[config.mk]
export PLATFORM = asap7
export DESIGN_NAME = fp32_norm_pack
export DESIGN_NICKNAME = d
export VERILOG_FILES = /design/src/rtl/fp32_norm_pack.sv
export SDC_FILE = /design/constraint.sdc
export NUM_CORES = 1
export LEC_CHECK = 0
export BUFFER_PORTS_ARGS = -buffer_cell BUFx2_ASAP7_75t_R
export CAP_MARGIN = 20
export CORE_MARGIN = 1.5
export CORE_UTILIZATION = 53
export CORNER = BC
export CTS_CLUSTER_DIAMETER = 8
export DETAILED_ROUTE_END_ITERATION = 12
export PLACE_DENSITY = 0.79
export SETUP_SLACK_MARGIN = 40.0
export SLEW_MARGIN = 0
export SYNTH_ARGS = -nofsm -noshare
export SYNTH_HDL_FRONTEND = slang
export SYNTH_SLANG_ARGS = --single-unit
[constraint.sdc]
# times in ps, capacitances in fF
create_clock -name clk -period 290 [get_ports clk]
set_clock_uncertainty 20 [all_clocks]
set_input_delay 58 -clock clk [delete_from_list [all_inputs] [get_ports clk]]
set_output_delay 58 -clock clk [all_outputs]
set_load 2 [all_outputs]
[src/rtl/fp32_norm_pack.sv]
// FP32 multiplier back end: bit-serial normalization, round-to-nearest-even, pack.
// Define FP_PACK_FLAGS_EN to add the flag_ovf / flag_unf / flag_inx outputs.
module fp32_norm_pack #(
    parameter int EXP_W = 10,
    parameter int MAN_W = 48
) (
    input  logic                    clk,
    input  logic                    reset,
    input  logic                    in_valid,
    output logic                    in_ready,
    input  logic                    sign_in,
    input  logic signed [EXP_W-1:0] exp_in,
    input  logic [MAN_W-1:0]        man_in,
    output logic                    out_valid,
    input  logic                    out_ready,
    output logic [31:0]             out_data
`ifdef FP_PACK_FLAGS_EN
    ,
    output logic                    flag_ovf,
    output logic                    flag_unf,
    output logic                    flag_inx
`endif
);

    localparam int TOP = MAN_W - 1;   // overflow bit of the product (value >= 2)
    localparam int HID = MAN_W - 2;   // hidden-one position of a normalized value
    localparam int GRD = MAN_W - 26;  // first bit below the 24-bit significand

    localparam logic signed [EXP_W-1:0] EXP_ZERO = '0;
    localparam logic signed [EXP_W-1:0] EXP_ONE  = EXP_W'(1);
    localparam logic signed [EXP_W-1:0] EXP_MAX  = EXP_W'(255);

    typedef enum logic [1:0] {
        IDLE  = 2'd0,
        NORM  = 2'd1,
        ROUND = 2'd2,
        DONE  = 2'd3
    } state_t;

    state_t                  state_q, state_d;
    logic                    sign_q, sign_d;
    logic signed [EXP_W-1:0] exp_q, exp_d;
    logic [MAN_W-1:0]        man_q, man_d;
    logic                    sticky_q, sticky_d;
    logic                    out_valid_q, out_valid_d;
    logic [31:0]             out_data_q, out_data_d;

    // Rounding datapath, only consumed in ROUND.
    logic [23:0]             rnd_sig;
    logic                    rnd_guard;
    logic                    rnd_sticky;
    logic                    rnd_inc;
    logic [24:0]             rnd_sig_r;
    logic signed [EXP_W-1:0] rnd_exp;
    logic [22:0]             rnd_frac;
    logic                    rnd_unf;
    logic                    rnd_ovf;
    logic                    rnd_inx;
    logic [31:0]             rnd_word;

    assign rnd_sig    = man_q[HID -: 24];
    assign rnd_guard  = man_q[GRD];
    assign rnd_sticky = (|man_q[GRD-1:0]) | sticky_q;
    assign rnd_inc    = rnd_guard & (rnd_sticky | rnd_sig[0]);
    assign rnd_sig_r  = {1'b0, rnd_sig} + {24'b0, rnd_inc};
    assign rnd_exp    = rnd_sig_r[24] ? exp_q + EXP_ONE : exp_q;
    // On a carry-out the significand is exactly 2.0, so bits [23:1] are all zero.
    assign rnd_frac   = rnd_sig_r[24] ? rnd_sig_r[23:1] : rnd_sig_r[22:0];
    assign rnd_unf    = (exp_q <= EXP_ZERO) || !man_q[HID];
    assign rnd_ovf    = !rnd_unf && (rnd_exp >= EXP_MAX);
    assign rnd_inx    = rnd_guard | rnd_sticky | rnd_unf | rnd_ovf;

    always_comb begin
        rnd_word = {sign_q, rnd_exp[7:0], rnd_frac};
        if (rnd_unf) begin
            rnd_word = {sign_q, 31'b0};
        end else if (rnd_ovf) begin
            rnd_word = {sign_q, 8'hFF, 23'b0};
        end
    end

    always_comb begin
        state_d     = state_q;
        sign_d      = sign_q;
        exp_d       = exp_q;
        man_d       = man_q;
        sticky_d    = sticky_q;
        out_valid_d = out_valid_q;
        out_data_d  = out_data_q;
        case (state_q)
            IDLE: begin
                if (in_valid) begin
                    sign_d   = sign_in;
                    exp_d    = exp_in;
                    man_d    = man_in;
                    sticky_d = 1'b0;
                    state_d  = NORM;
                end
            end
            NORM: begin
                if (man_q == '0) begin
                    out_data_d  = {sign_q, 31'b0};
                    out_valid_d = 1'b1;
                    state_d     = DONE;
                end else if (man_q[TOP]) begin
                    man_d    = man_q >> 1;
                    sticky_d = sticky_q | man_q[0];
                    exp_d    = exp_q + EXP_ONE;
                end else if (!man_q[HID] && (exp_q > EXP_ONE)) begin
                    // Left shifts stop at exp 1; anything still short underflows.
                    man_d = man_q << 1;
                    exp_d = exp_q - EXP_ONE;
                end else begin
                    state_d = ROUND;
                end
            end
            ROUND: begin
                out_data_d  = rnd_word;
                out_valid_d = 1'b1;
                state_d     = DONE;
            end
            DONE: begin
                if (out_ready) begin
                    out_valid_d = 1'b0;
                    state_d     = IDLE;
                end
            end
            default: state_d = IDLE;
        endcase
    end

    always_ff @(posedge clk) begin
        if (reset) begin
            state_q     <= IDLE;
            sign_q      <= 1'b0;
            exp_q       <= '0;
            man_q       <= '0;
            sticky_q    <= 1'b0;
            out_valid_q <= 1'b0;
            out_data_q  <= '0;
        end else begin
            state_q     <= state_d;
            sign_q      <= sign_d;
            exp_q       <= exp_d;
            man_q       <= man_d;
            sticky_q    <= sticky_d;
            out_valid_q <= out_valid_d;
            out_data_q  <= out_data_d;
        end
    end

    assign in_ready  = (state_q == IDLE);
    assign out_valid = out_valid_q;
    assign out_data  = out_data_q;

`ifdef FP_PACK_FLAGS_EN
    logic [2:0] flags_q, flags_d;  // {ovf, unf, inx}

    always_comb begin
        flags_d = flags_q;
        if (state_q == NORM && man_q == '0) begin
            flags_d = 3'b000;
        end else if (state_q == ROUND) begin
            flags_d = {rnd_ovf, rnd_unf, rnd_inx};
        end
    end

    always_ff @(posedge clk) begin
        if (reset) begin
            flags_q <= 3'b000;
        end else begin
            flags_q <= flags_d;
        end
    end

    assign flag_ovf = flags_q[2];
    assign flag_unf = flags_q[1];
    assign flag_inx = flags_q[0];
`endif

endmodule

==> impl_metrics.prom, run 1 <==
# TYPE chip_impl_metric gauge
chip_impl_info{name="status",value="complete, no violations"} 1
chip_impl_metric{name="width_of_the_die",unit="um"} 15.8
chip_impl_metric{name="initial_core_util",unit=""} 0.537
chip_impl_info{name="rsz0062_at_grt",value="true"} 1
chip_impl_metric{name="place.detailed.hpwl",unit="mm"} 1.39
chip_impl_metric{name="tns",unit="ps"} 0
chip_impl_metric{name="share_of_the_synthesized_area_in_the_top_cell_type",unit=""} 0.318
chip_impl_metric{name="clockBufferDepth",unit=""} 2
chip_impl_metric{name="cp_data_arrival_time",unit="ps"} 303
chip_impl_info{name="critical_path_source_type",value="flop"} 1
chip_impl_metric{name="share_of_power_burned_in_combinational_logic",unit=""} 0.476
chip_impl_info{name="ctsRootBufferMaster",value="BUFx4"} 1
chip_impl_info{name="critical_path.slowest_cell",value="DFFHQNx1"} 1
chip_impl_metric{name="antennaDiodeCount",unit=""} 0
chip_impl_metric{name="remaining_drc_errors",unit=""} 0
chip_impl_metric{name="delay_of_the_slowest_cell_on_the_worst_path",unit="ps"} 45
chip_impl_metric{name="tritoncts_num_sinks",unit=""} 95
chip_impl_metric{name="time_the_final_worst_path_needs_with_i_o_delays_and_setup",unit="ps"} 281
chip_impl_metric{name="worst_slew_pin_slew",unit="ps"} 117
chip_impl_metric{name="netSwitchingPower",unit="uW"} 708
chip_impl_metric{name="grt_start_max_net_pins",unit=""} 60
chip_impl_metric{name="grtUsagem4",unit=""} 0.0190
chip_impl_metric{name="power.share.sequential",unit=""} 0.349
chip_impl_metric{name="hold_viol_final",unit=""} 0
chip_impl_metric{name="yosys_register_bits",unit=""} 95
chip_impl_info{name="synth_area_leaders",value="DFFHQNx1 32%, AOI211x1 11%, OA211x2 7.6%"} 1
chip_impl_metric{name="multi_input_area",unit="um2"} 50.7
chip_impl_metric{name="synth.net_count",unit=""} 762
chip_impl_metric{name="critical_path_buf_inv_count",unit=""} 4
chip_impl_metric{name="post_synthesis_cell_count",unit=""} 699
chip_impl_metric{name="grt.total_usage",unit=""} 0.0976
chip_impl_info{name="gr-max-usage-layer",value="M2"} 1
chip_impl_metric{name="yosysSeqAreaShare",unit=""} 0.318
chip_impl_metric{name="path_length_in_cells_of_the_critical_path",unit=""} 11
chip_impl_metric{name="avgRoutedWirePerCell",unit="um"} 2.20
chip_impl_metric{name="synthToLayoutAreaGrowth",unit="%"} 20.9
chip_impl_metric{name="grt.overflow.total",unit=""} 0
chip_impl_metric{name="worst_reg_to_reg_path_cell_count",unit=""} 11
chip_impl_metric{name="post_route_cells_drive_above_1_share",unit=""} 0.475
chip_impl_metric{name="detailedRoute.firstPassIterationCount",unit=""} 4
chip_impl_metric{name="htree_num_levels",unit=""} 3
chip_impl_metric{name="number_of_global_route_vias_before_repair",unit=""} 6459
chip_impl_info{name="timing.hold.worst.class",value="in2reg"} 1
chip_impl_metric{name="antenna_left",unit=""} 0
chip_impl_metric{name="grt_pass1_wl",unit="mm"} 3.21
chip_impl_metric{name="max_freq",unit="GHz"} 3.56
chip_impl_metric{name="std_cell_rows",unit=""} 47
chip_impl_metric{name="report.final.slew_viol_count",unit=""} 0
chip_impl_metric{name="power.ir.vdd_worst",unit="V"} 0.00487
chip_impl_metric{name="placeableCoreArea",unit="um2"} 162
chip_impl_info{name="commonest_non_fill_non_tap_cells_in_the_layout",value="98 x BUFx2, 91 x INVx1, 90 x DFFHQNx1"} 1
chip_impl_metric{name="boundaryPins",unit=""} 97
chip_impl_metric{name="slew_headroom",unit=""} 0.634
chip_impl_metric{name="cellLeakagePower",unit="uW"} 0.0664
chip_impl_metric{name="cts_hold_repair.buffers",unit=""} 0
chip_impl_metric{name="power.share.clock",unit=""} 0.175
chip_impl_metric{name="syn-mean-instance-area",unit="um2"} 0.125
chip_impl_metric{name="m2_resource_use_gr",unit=""} 0.223
chip_impl_metric{name="grt_util_m3",unit=""} 0.200
chip_impl_metric{name="cell_internal_pwr",unit="uW"} 1350
chip_impl_info{name="worstSetupEndpointType",value="flop"} 1
chip_impl_metric{name="area_of_all_placed_cells_without_fillers",unit="um2"} 105
chip_impl_metric{name="die_h",unit="um"} 15.8
chip_impl_info{name="post-synth-top-area-cell",value="DFFHQNx1"} 1
chip_impl_metric{name="worst_ep_required_time",unit="ps"} 312
chip_impl_metric{name="placed_cell_area",unit="um2"} 97.6
chip_impl_metric{name="power_density",unit="nW/um2"} 19500
chip_impl_metric{name="place_congestion",unit=""} 0.552
chip_impl_metric{name="fin_crit_sh",unit=""} 0.969
chip_impl_info{name="tritoncts",value="built"} 1
chip_impl_metric{name="clock_latency",unit="ps"} 50
chip_impl_metric{name="detail_route.iter0.violations",unit=""} 225
chip_impl_metric{name="detail_route.vias_per_cell",unit=""} 7.78
chip_impl_metric{name="setup_viol_count_final",unit=""} 0
chip_impl_metric{name="fin_util",unit=""} 0.649
chip_impl_metric{name="fillCellCount",unit=""} 785
chip_impl_info{name="crit_chain",value="BUFx3, AND4x1, AND5x1, AND5x2, AOI21x1, BUFx3, BUFx6f, OAI21x1, BUFx6f, AO21x1, OA211x2"} 1
chip_impl_metric{name="worstPathMaxFanout",unit=""} 7
chip_impl_metric{name="clock_pin_slew_reported_for_the_worst_setup_and_hold_paths_after_clock_tree_synthesis",unit="ps"} 22
chip_impl_metric{name="netlist_area",unit="um2"} 87.2
chip_impl_metric{name="yosys_warnings",unit=""} 1
chip_impl_metric{name="synth_cell_type_count",unit=""} 29
chip_impl_metric{name="switching_share",unit=""} 0.344
chip_impl_metric{name="num_vias",unit=""} 7296
chip_impl_info{name="layout_commonest_cell",value="BUFx2"} 1
chip_impl_metric{name="buffer_ports.inserted",unit=""} 96
chip_impl_metric{name="fin_nets",unit=""} 902
chip_impl_metric{name="layout.area.seq",unit="um2"} 27.8
chip_impl_metric{name="worst_hold_path.num_cells",unit=""} 3
chip_impl_info{name="timing_worst_setup_path_type",value="reg2reg"} 1
chip_impl_metric{name="dieArea",unit="um2"} 250
chip_impl_metric{name="wl",unit="mm"} 2.06
chip_impl_metric{name="number_of_buffers_inserted_during_clock_tree_synthesis",unit=""} 9
chip_impl_metric{name="max-cap-violations",unit=""} 0
chip_impl_info{name="path_delay_family",value="simple AND/OR/NAND/NOR gates"} 1
[metrics by stage]
step                      worst slack, ps  hold WS (ps)  total power [uW]  instances
after floorplan                     -4.22          20.8              1430        699
after global placement               1.90          22.4              1550        882
after detailed placement            -3.51          22.6              1560        882
after CTS                            13.0          3.29              2020        932
after global routing                 5.75          2.38              2110        938
final                                9.12          3.74              2060        938
[layout make-up]
type,count,share of cell area
Clock buffer,13,0.0188
Clock inverter,3,0.00208
Inverter,91,0.0378
Multi-Input combinational cell,444,0.481
Sequential cell,95,0.264
Tap cell,94,0.0260
Timing Repair Buffer,198,0.170
[metal layers]
| layer | wire (um) | vias to the layer above |
|---|---|---|
| M5 | 79 | 0 |
| M6 | 0 | 0 |
| M1 | - | 2777 |
| M2 | 720 | 3840 |
| M7 | 0 | - |
| M4 | 234 | 73 |
| M3 | 1030 | 606 |
[power groups by stage]
stage               clock (uW)  sequential, uW  combinational (uW)
CTS                        360             716                 945
detailed placement           0             738                 820
global route               373             723                1010
finish                     360             718                 981
floorplan                    0             723                 708
global placement             0             736                 811
[sequential cells by signal, summed over array words and instances (netlist names)]
register	cells
exp_q	10
man_q	48
out_data	32
out_valid	1
sign_q	1
state_q	2
sticky_q	1
[synthesized netlist by cell type]
cell / number
DFFHQNx1: 95
INVx1: 91
BUFx2: 69
OR3x1: 68
OA211x2: 57
AOI211x1: 53
OA21x2: 53
AO21x1: 22
AO32x1: 21
OR2x2: 20
XOR2x2: 18
NAND2x1: 15
AND3x1: 14
AOI21x1: 14
AND2x2: 13
NOR2x1: 12
OAI21x1: 12
AND4x1: 11
OR4x1: 9
XNOR2x2: 9
AND5x1: 6
AO22x1: 4
OR5x1: 4
BUFx6f: 3
AO221x1: 2
BUFx3: 1
OR3x2: 1
OR5x2: 1
XNOR2x1: 1
[worst paths after layout]
path                               start                      to  slack (ps)
setup / recovery  man_q[23]$_SDFFE_PP0P_   exp_q[0]$_SDFFE_PP0P_           9
hold / removal                man_in[47]  man_q[47]$_SDFFE_PP0P_           4
setup reg to reg  man_q[23]$_SDFFE_PP0P_   exp_q[0]$_SDFFE_PP0P_           9
hold reg to reg    sticky_q$_SDFFE_PP0P_   sticky_q$_SDFFE_PP0P_          23
[worst min-delay path, delay by kind of cell]
family | cells | cell delay [ps]
AO/OA/AOI/OAI | 1 | 7
buffers and inverters | 1 | 12
AND/OR/NAND/NOR | 1 | 9
[kinds of logic (layout without fill, tap and decap cells)]
logic type	Yosys count	after routing	synth area share
compound gates	238	242	0.339
xor+xnor	28	28	0.0517
buf+inv	164	305	0.109
flops	95	95	0.318
simple gates	174	174	0.182
[timing repair]
item,CTS,global route
setup endpoints to repair,89,92
gates cloned,11,2
resized for setup,36,15
setup buffers,23,4
pin swaps,32,17
Note: power is estimated with default switching activity, not from simulation.
==> run 2: changes to the inputs <==
--- a/config.mk
+++ b/config.mk
@@ -8,11 +8,11 @@
 export BUFFER_PORTS_ARGS = -buffer_cell BUFx2_ASAP7_75t_R
 export CAP_MARGIN = 20
 export CORE_MARGIN = 1.5
-export CORE_UTILIZATION = 53
+export CORE_UTILIZATION = 40
 export CORNER = BC
 export CTS_CLUSTER_DIAMETER = 8
 export DETAILED_ROUTE_END_ITERATION = 12
-export PLACE_DENSITY = 0.79
+export PLACE_DENSITY = 0.63
 export SETUP_SLACK_MARGIN = 40.0
 export SLEW_MARGIN = 0
 export SYNTH_ARGS = -nofsm -noshare
==> run 2 against run 1 <==
Setup slack improved by 5.5 ps. First-iteration DRC count shrank 22%. Global-route usage fell by 1.8 points. Combinational power down 2.3%. Critical endpoint is now man_q[21]$_SDFFE_PP0P_. Largest power group unchanged. Highest routed layer unchanged.
==> impl_metrics.prom, run 2 (synthesis gave the netlist of run 1 again) <==
# TYPE chip_impl_metric gauge
chip_impl_info{name="setup.worst_path.end",value="man_q[21]$_SDFFE_PP0P_"} 1
chip_impl_info{name="timing_worst_setup_path_type",value="reg2reg"} 1
chip_impl_metric{name="grt_start_max_net_pins",unit=""} 60
chip_impl_metric{name="width_of_the_die",unit="um"} 17.8
chip_impl_metric{name="r2r_setup_slack",unit="ps"} 15
chip_impl_metric{name="max-cap-violations",unit=""} 0
chip_impl_metric{name="place_congestion",unit=""} 0.561
chip_impl_metric{name="worstPathMaxFanout",unit=""} 28
chip_impl_info{name="status",value="complete, no violations"} 1
chip_impl_metric{name="tns",unit="ps"} 0
chip_impl_metric{name="report.final.slew_viol_count",unit=""} 0
chip_impl_info{name="commonest_non_fill_non_tap_cells_in_the_layout",value="96 x BUFx2, 94 x DFFHQNx1, 91 x INVx1"} 1
chip_impl_metric{name="antennaDiodeCount",unit=""} 0
chip_impl_metric{name="worst_slack_at_placement",unit="ps"} -3.81
chip_impl_metric{name="num_vias",unit=""} 6996
chip_impl_metric{name="power_density",unit="nW/um2"} 18800
chip_impl_metric{name="tritoncts_num_sinks",unit=""} 95
chip_impl_info{name="max_flop_register",value="man_q"} 1
chip_impl_metric{name="power.ir.vdd_worst",unit="V"} 0.00457
chip_impl_metric{name="worst_slew_pin_slew",unit="ps"} 119
chip_impl_info{name="path_common_cell",value="BUFx3"} 1
chip_impl_metric{name="clock_latency",unit="ps"} 52
chip_impl_metric{name="htree_num_levels",unit=""} 3
chip_impl_metric{name="boundaryPins",unit=""} 97
chip_impl_metric{name="grt_pass1_wl",unit="mm"} 3.36
chip_impl_info{name="tritoncts",value="built"} 1
chip_impl_metric{name="number_of_global_route_vias_before_repair",unit=""} 6667
chip_impl_metric{name="fin_nets",unit=""} 898
chip_impl_metric{name="dieArea",unit="um2"} 315
chip_impl_info{name="gr-max-usage-layer",value="M2"} 1
chip_impl_info{name="crit_chain",value="BUFx3, AND4x1, AND5x1, AND5x2, AOI21x1, BUFx3, BUFx6f, OAI21x1, BUFx10, AOI211x1"} 1
chip_impl_metric{name="power",unit="uW"} 1980
chip_impl_metric{name="worst_reg_to_reg_path_cell_count",unit=""} 10
chip_impl_metric{name="die_h",unit="um"} 17.8
chip_impl_metric{name="hold_viol_final",unit=""} 0
chip_impl_metric{name="largest_register_ffs",unit=""} 48
chip_impl_metric{name="number_of_buffers_inserted_during_clock_tree_synthesis",unit=""} 9
chip_impl_info{name="worstSetupEndpointType",value="flop"} 1
chip_impl_metric{name="clock_pin_slew_reported_for_the_worst_setup_and_hold_paths_after_clock_tree_synthesis",unit="ps"} 24
chip_impl_info{name="rsz0062_at_grt",value="true"} 1
chip_impl_metric{name="detail_route.vias_per_cell",unit=""} 7.38
chip_impl_metric{name="std_cell_rows",unit=""} 54
chip_impl_info{name="crit-reg2reg-capture",value="man_q[21]$_SDFFE_PP0P_"} 1
chip_impl_metric{name="placeableCoreArea",unit="um2"} 215
chip_impl_info{name="critical_path.slowest_cell",value="DFFHQNx1"} 1
chip_impl_metric{name="time_the_final_worst_path_needs_with_i_o_delays_and_setup",unit="ps"} 275
chip_impl_info{name="cp-startpoint",value="man_q[23]$_SDFFE_PP0P_"} 1
chip_impl_metric{name="clockBufferDepth",unit=""} 2
chip_impl_metric{name="post-route-worst-setup-slack",unit="ps"} 14.7
chip_impl_metric{name="hold_slack",unit="ps"} 3.23
chip_impl_metric{name="m2_resource_use_gr",unit=""} 0.181
chip_impl_metric{name="antenna_left",unit=""} 0
chip_impl_metric{name="avgRoutedWirePerCell",unit="um"} 2.21
chip_impl_metric{name="place.detailed.hpwl",unit="mm"} 1.49
chip_impl_metric{name="setup_viol_count_final",unit=""} 0
chip_impl_metric{name="remaining_drc_errors",unit=""} 0
chip_impl_metric{name="detailedRoute.firstPassIterationCount",unit=""} 4
chip_impl_metric{name="grt.total_usage",unit=""} 0.0797
chip_impl_metric{name="grt.overflow.total",unit=""} 0
chip_impl_metric{name="detail_route.iter0.violations",unit=""} 175
chip_impl_metric{name="worst_ep_required_time",unit="ps"} 317
chip_impl_metric{name="fin_crit_sh",unit=""} 0.949
chip_impl_metric{name="delay_of_the_slowest_cell_on_the_worst_path",unit="ps"} 42
chip_impl_metric{name="cellLeakagePower",unit="uW"} 0.0650
chip_impl_metric{name="worst_hold_path.num_cells",unit=""} 3
chip_impl_info{name="ctsRootBufferMaster",value="BUFx4"} 1
chip_impl_metric{name="post_route_cells_drive_above_1_share",unit=""} 0.467
chip_impl_metric{name="synthToLayoutAreaGrowth",unit="%"} 21.0
chip_impl_info{name="timing.hold.worst.class",value="in2reg"} 1
chip_impl_metric{name="grt_util_m3",unit=""} 0.164
chip_impl_metric{name="buffer_ports.inserted",unit=""} 96
chip_impl_metric{name="wl",unit="mm"} 2.10
chip_impl_info{name="layout_commonest_cell",value="BUFx2"} 1
chip_impl_metric{name="fin_util",unit=""} 0.491
chip_impl_metric{name="slew_headroom",unit=""} 0.628
chip_impl_metric{name="cp_data_arrival_time",unit="ps"} 302
chip_impl_metric{name="max_freq",unit="GHz"} 3.63
chip_impl_info{name="worst_r2r_startpoint",value="man_q[23]$_SDFFE_PP0P_"} 1
chip_impl_info{name="critical_path_source_type",value="flop"} 1
chip_impl_metric{name="grtUsagem4",unit=""} 0.0196
chip_impl_metric{name="initial_core_util",unit=""} 0.406
==> run 2: cell types whose count changed in the layout (fill, tap and decap cells not counted), sizes merged <==
cell     change
BUF          -7
INV          -1
CKINVDC      +5
OA21         -1
==> run 2: what timing repair did <==
item                       CTS  global route
cloned                       6             0
gates resized for setup     21             4
pin swaps                   36            15
setup endpoints to repair   90            92
hold buffers                 0             0
setup buffers               29             2
==> run 2: metal layers <==
layer	part of all wire	routed length (um)	vias to the layer above
M7	0	0	-
M6	0	0	0
M5	0.034	71	0
M4	0.077	161	63
M3	0.50	1050	382
M2	0.39	817	3785
M1	-	-	2766
==> run 2: layout make-up <==
class,instances,area [um2]
clock buffer,9,0.919
clock inverter,7,1.94
fill,1128,110
inverter,91,3.98
multi-input combinational,443,50.5
sequential,95,27.7
tap,108,3.15
timing repair buffer,195,17.2
==> run 2: worst min-delay path by stage <==
| stage | from | endpoint | slack (ps) |
|---|---|---|---|
| 3_5_place_dp | sticky_q$_SDFFE_PP0P_ | sticky_q$_SDFFE_PP0P_ | 22 |
| 6_report | man_in[47] | man_q[47]$_SDFFE_PP0P_ | 3 |
| 2_1_floorplan | sticky_q$_SDFFE_PP0P_ | sticky_q$_SDFFE_PP0P_ | 21 |
| 4_1_cts | man_in[47] | man_q[47]$_SDFFE_PP0P_ | 2 |
| 3_3_place_gp | sticky_q$_SDFFE_PP0P_ | sticky_q$_SDFFE_PP0P_ | 23 |
| 5_1_grt | man_in[47] | man_q[47]$_SDFFE_PP0P_ | 2 |
==> run 2: metrics by stage <==
stage,instances,instance area (um2)
2_1_floorplan,699,87.7
3_3_place_gp,895,98.0
3_5_place_dp,895,98.0
4_1_cts,946,105
5_1_grt,948,105
6_report,948,105
==> run 2: critical path, delay by kind of cell, from the launching register on <==
family | cells | cell delay, ps
AO/OA/AOI/OAI | 3 | 47
AND/OR/NAND/NOR | 3 | 75
buffers and inverters | 4 | 69
flip-flops | 1 | 42
==> run 2: power breakdown <==
group	switching, uW	internal (uW)
clock	215	102
combinational	447	511
sequential	72.5	631
total	734	1240
==> run 3: changes to the inputs <==
==> config.mk (replaced) <==
export PLATFORM = asap7
export DESIGN_NAME = fp32_norm_pack
export DESIGN_NICKNAME = d
export VERILOG_FILES = /design/src/rtl/fp32_norm_pack.sv
export SDC_FILE = /design/constraint.sdc
export NUM_CORES = 1
export LEC_CHECK = 0
export CORE_MARGIN = 1.5
export CORE_UTILIZATION = 40
export CORNER = BC
export CTS_CLUSTER_DIAMETER = 8
export DETAILED_ROUTE_END_ITERATION = 12
export DONT_BUFFER_PORTS = 1
export PLACE_DENSITY = 0.59
export SETUP_SLACK_MARGIN = 50.0
export SLEW_MARGIN = 0
export SYNTH_ARGS = -nofsm -noshare
export SYNTH_HDL_FRONTEND = slang
export SYNTH_SLANG_ARGS = --single-unit
==> run 3 against run 2 <==
Count of clock-buffer cells in the layout up 1. Die area unchanged. Sequential share of layout area up 1.4 points. Wire length up 3.3%. Critical path type unchanged. Largest cell class unchanged.
==> impl_metrics.prom, run 3 (synthesis gave the netlist of run 1 again) <==
# TYPE chip_impl_metric gauge
chip_impl_metric{name="grt.total_usage",unit=""} 0.0810
chip_impl_info{name="max_flop_register",value="man_q"} 1
chip_impl_info{name="rsz0062_at_grt",value="true"} 1
chip_impl_metric{name="std_cell_rows",unit=""} 54
chip_impl_metric{name="avgRoutedWirePerCell",unit="um"} 2.49
chip_impl_metric{name="antennaDiodeCount",unit=""} 0
chip_impl_metric{name="grt_pass1_wl",unit="mm"} 3.34
chip_impl_info{name="path_delay_family",value="simple AND/OR/NAND/NOR gates"} 1
chip_impl_metric{name="power.ir.vdd_worst",unit="V"} 0.00518
chip_impl_metric{name="power_density",unit="nW/um2"} 20300
chip_impl_metric{name="max_freq",unit="GHz"} 3.60
chip_impl_metric{name="fin_util",unit=""} 0.466
chip_impl_metric{name="worst_ep_required_time",unit="ps"} 309
chip_impl_metric{name="cp_data_arrival_time",unit="ps"} 297
chip_impl_metric{name="cellLeakagePower",unit="uW"} 0.0629
chip_impl_metric{name="place_congestion",unit=""} 0.546
chip_impl_metric{name="delay_of_the_slowest_cell_on_the_worst_path",unit="ps"} 42
chip_impl_metric{name="number_of_buffers_inserted_during_clock_tree_synthesis",unit=""} 9
chip_impl_metric{name="antenna_left",unit=""} 0
chip_impl_metric{name="critical_path_buf_inv_count",unit=""} 3
chip_impl_metric{name="worst_slew_pin_slew",unit="ps"} 231
chip_impl_metric{name="slew_headroom",unit=""} 0.278
chip_impl_metric{name="synthToLayoutAreaGrowth",unit="%"} 14.8
chip_impl_metric{name="tns",unit="ps"} 0
chip_impl_metric{name="tritoncts_num_sinks",unit=""} 95
chip_impl_info{name="ctsRootBufferMaster",value="BUFx4"} 1
chip_impl_metric{name="report.final.slew_viol_count",unit=""} 0
chip_impl_metric{name="area_of_all_placed_cells_without_fillers",unit="um2"} 100
chip_impl_info{name="cp-startpoint",value="man_q[22]$_SDFFE_PP0P_"} 1
chip_impl_metric{name="width_of_the_die",unit="um"} 17.8
chip_impl_metric{name="detail_route.iter0.violations",unit=""} 244
chip_impl_metric{name="post_route_cells_drive_above_1_share",unit=""} 0.407
chip_impl_metric{name="dp.cells",unit=""} 799
chip_impl_metric{name="placed_cell_area",unit="um2"} 90.8
chip_impl_metric{name="fin_crit_sh",unit=""} 0.958
chip_impl_info{name="min_delay_src",value="man_in[46]"} 1
chip_impl_metric{name="remaining_drc_errors",unit=""} 0
chip_impl_metric{name="time_the_final_worst_path_needs_with_i_o_delays_and_setup",unit="ps"} 278
chip_impl_metric{name="wl",unit="mm"} 2.17
chip_impl_info{name="tritoncts",value="built"} 1
chip_impl_metric{name="num_vias",unit=""} 6871
chip_impl_metric{name="initial_core_util",unit=""} 0.406
chip_impl_metric{name="clock_latency",unit="ps"} 52
chip_impl_info{name="worst_r2r_startpoint",value="man_q[22]$_SDFFE_PP0P_"} 1
chip_impl_metric{name="post-route-worst-setup-slack",unit="ps"} 12.2
chip_impl_metric{name="place.detailed.hpwl",unit="mm"} 1.47
chip_impl_info{name="layout_commonest_cell",value="DFFHQNx1"} 1
chip_impl_metric{name="detailedRoute.firstPassIterationCount",unit=""} 4
chip_impl_metric{name="detail_route.vias_per_cell",unit=""} 7.91
chip_impl_metric{name="grt.overflow.total",unit=""} 0
chip_impl_metric{name="grt_start_max_net_pins",unit=""} 64
chip_impl_metric{name="buffer_ports.inserted",unit=""} 0
chip_impl_metric{name="fillCellCount",unit=""} 1083
chip_impl_metric{name="htree_num_levels",unit=""} 3
chip_impl_metric{name="clockBufferDepth",unit=""} 2
chip_impl_info{name="timing_worst_setup_path_type",value="reg2reg"} 1
chip_impl_metric{name="placeableCoreArea",unit="um2"} 215
chip_impl_info{name="timing.hold.worst.class",value="in2reg"} 1
chip_impl_metric{name="max-cap-violations",unit=""} 0
chip_impl_metric{name="boundaryPins",unit=""} 97
chip_impl_info{name="critical_path.slowest_cell",value="DFFHQNx1"} 1
chip_impl_metric{name="hold_viol_final",unit=""} 0
chip_impl_metric{name="worst_slack_at_placement",unit="ps"} 6.63
chip_impl_info{name="worstSetupEndpointType",value="flop"} 1
chip_impl_info{name="crit_chain",value="BUFx3, AND4x1, AND5x1, AND5x1, AOI21x1, OA21x2, BUFx6f, BUFx6f, OA211x2, AOI211x1"} 1
chip_impl_metric{name="dieArea",unit="um2"} 315
chip_impl_info{name="status",value="complete, no violations"} 1
chip_impl_info{name="commonest_non_fill_non_tap_cells_in_the_layout",value="94 x DFFHQNx1, 91 x INVx1, 80 x BUFx3"} 1
chip_impl_metric{name="worstPathMaxFanout",unit=""} 7
chip_impl_metric{name="clock_pin_slew_reported_for_the_worst_setup_and_hold_paths_after_clock_tree_synthesis",unit="ps"} 24
chip_impl_metric{name="layoutNonFillerInstCount",unit=""} 869
chip_impl_info{name="critical_path_source_type",value="flop"} 1
chip_impl_metric{name="fin_nets",unit=""} 819
chip_impl_metric{name="number_of_global_route_vias_before_repair",unit=""} 6361
chip_impl_metric{name="largest_register_ffs",unit=""} 48
chip_impl_metric{name="setup_viol_count_final",unit=""} 0
chip_impl_metric{name="die_h",unit="um"} 17.8
-- run 3: worst reg2reg max path: cells and delay by family (launching register included) --
kind | cells | stage delay (ps)
AOI/OAI and AO/OA | 4 | 75
buffers and inverters | 3 | 51
DFF | 1 | 42
and+or+nand+nor | 3 | 79
-- run 3: layer usage --
metal	track usage	up-vias	wire length, um
M5	0.0285	2	94
M2	0.175	3728	791
M1	-	2609	-
M4	0.0288	77	218
M6	0	0	1
M3	0.163	455	1060
M7	0	-	0
-- run 3: worst paths after layout --
kind,cells after the start,slack [ps],endpoint
worst max register to register,10,12,man_q[44]$_SDFFE_PP0P_
worst min-delay path,3,2,man_q[46]$_SDFFE_PP0P_
worst min register to register,1,24,sticky_q$_SDFFE_PP0P_
worst max-delay path,10,12,man_q[44]$_SDFFE_PP0P_
-- run 3: metrics by stage --
stage	total power [uW]	hold WS (ps)
3_5_place_dp	1520	22.6
4_1_cts	2000	0.367
5_1_grt	2090	0.340
6_report	2030	2.13
3_3_place_gp	1510	22.7
2_1_floorplan	1430	20.8
-- run 3: final cells by class --
type                       instances  area (um2)  area share
sequential                        95        27.7       0.277
clock inverter                     6        1.12      0.0112
timing repair buffer             116        12.5       0.124
tap                              108        3.15      0.0315
multi-input combinational        443        50.3       0.503
clock buffer                      10        1.36      0.0135
inverter                          91        3.98      0.0398
-- run 3: timing repair --
action,4_1_cts,5_1_grt
cloned,8,2
setup buffers,33,4
endpoints found under the hold margin,65,0
hold buffers,7,0
setup endpoints to repair,92,93
pin swaps,42,15
-- run 3: power breakdown --
part | internal (uW) | switching (uW) | leakage (uW) | total, uW
registers | 631 | 69.7 | 0.0155 | 701
logic | 529 | 455 | 0.0457 | 984
clock network | 142 | 208 | 0.00173 | 349
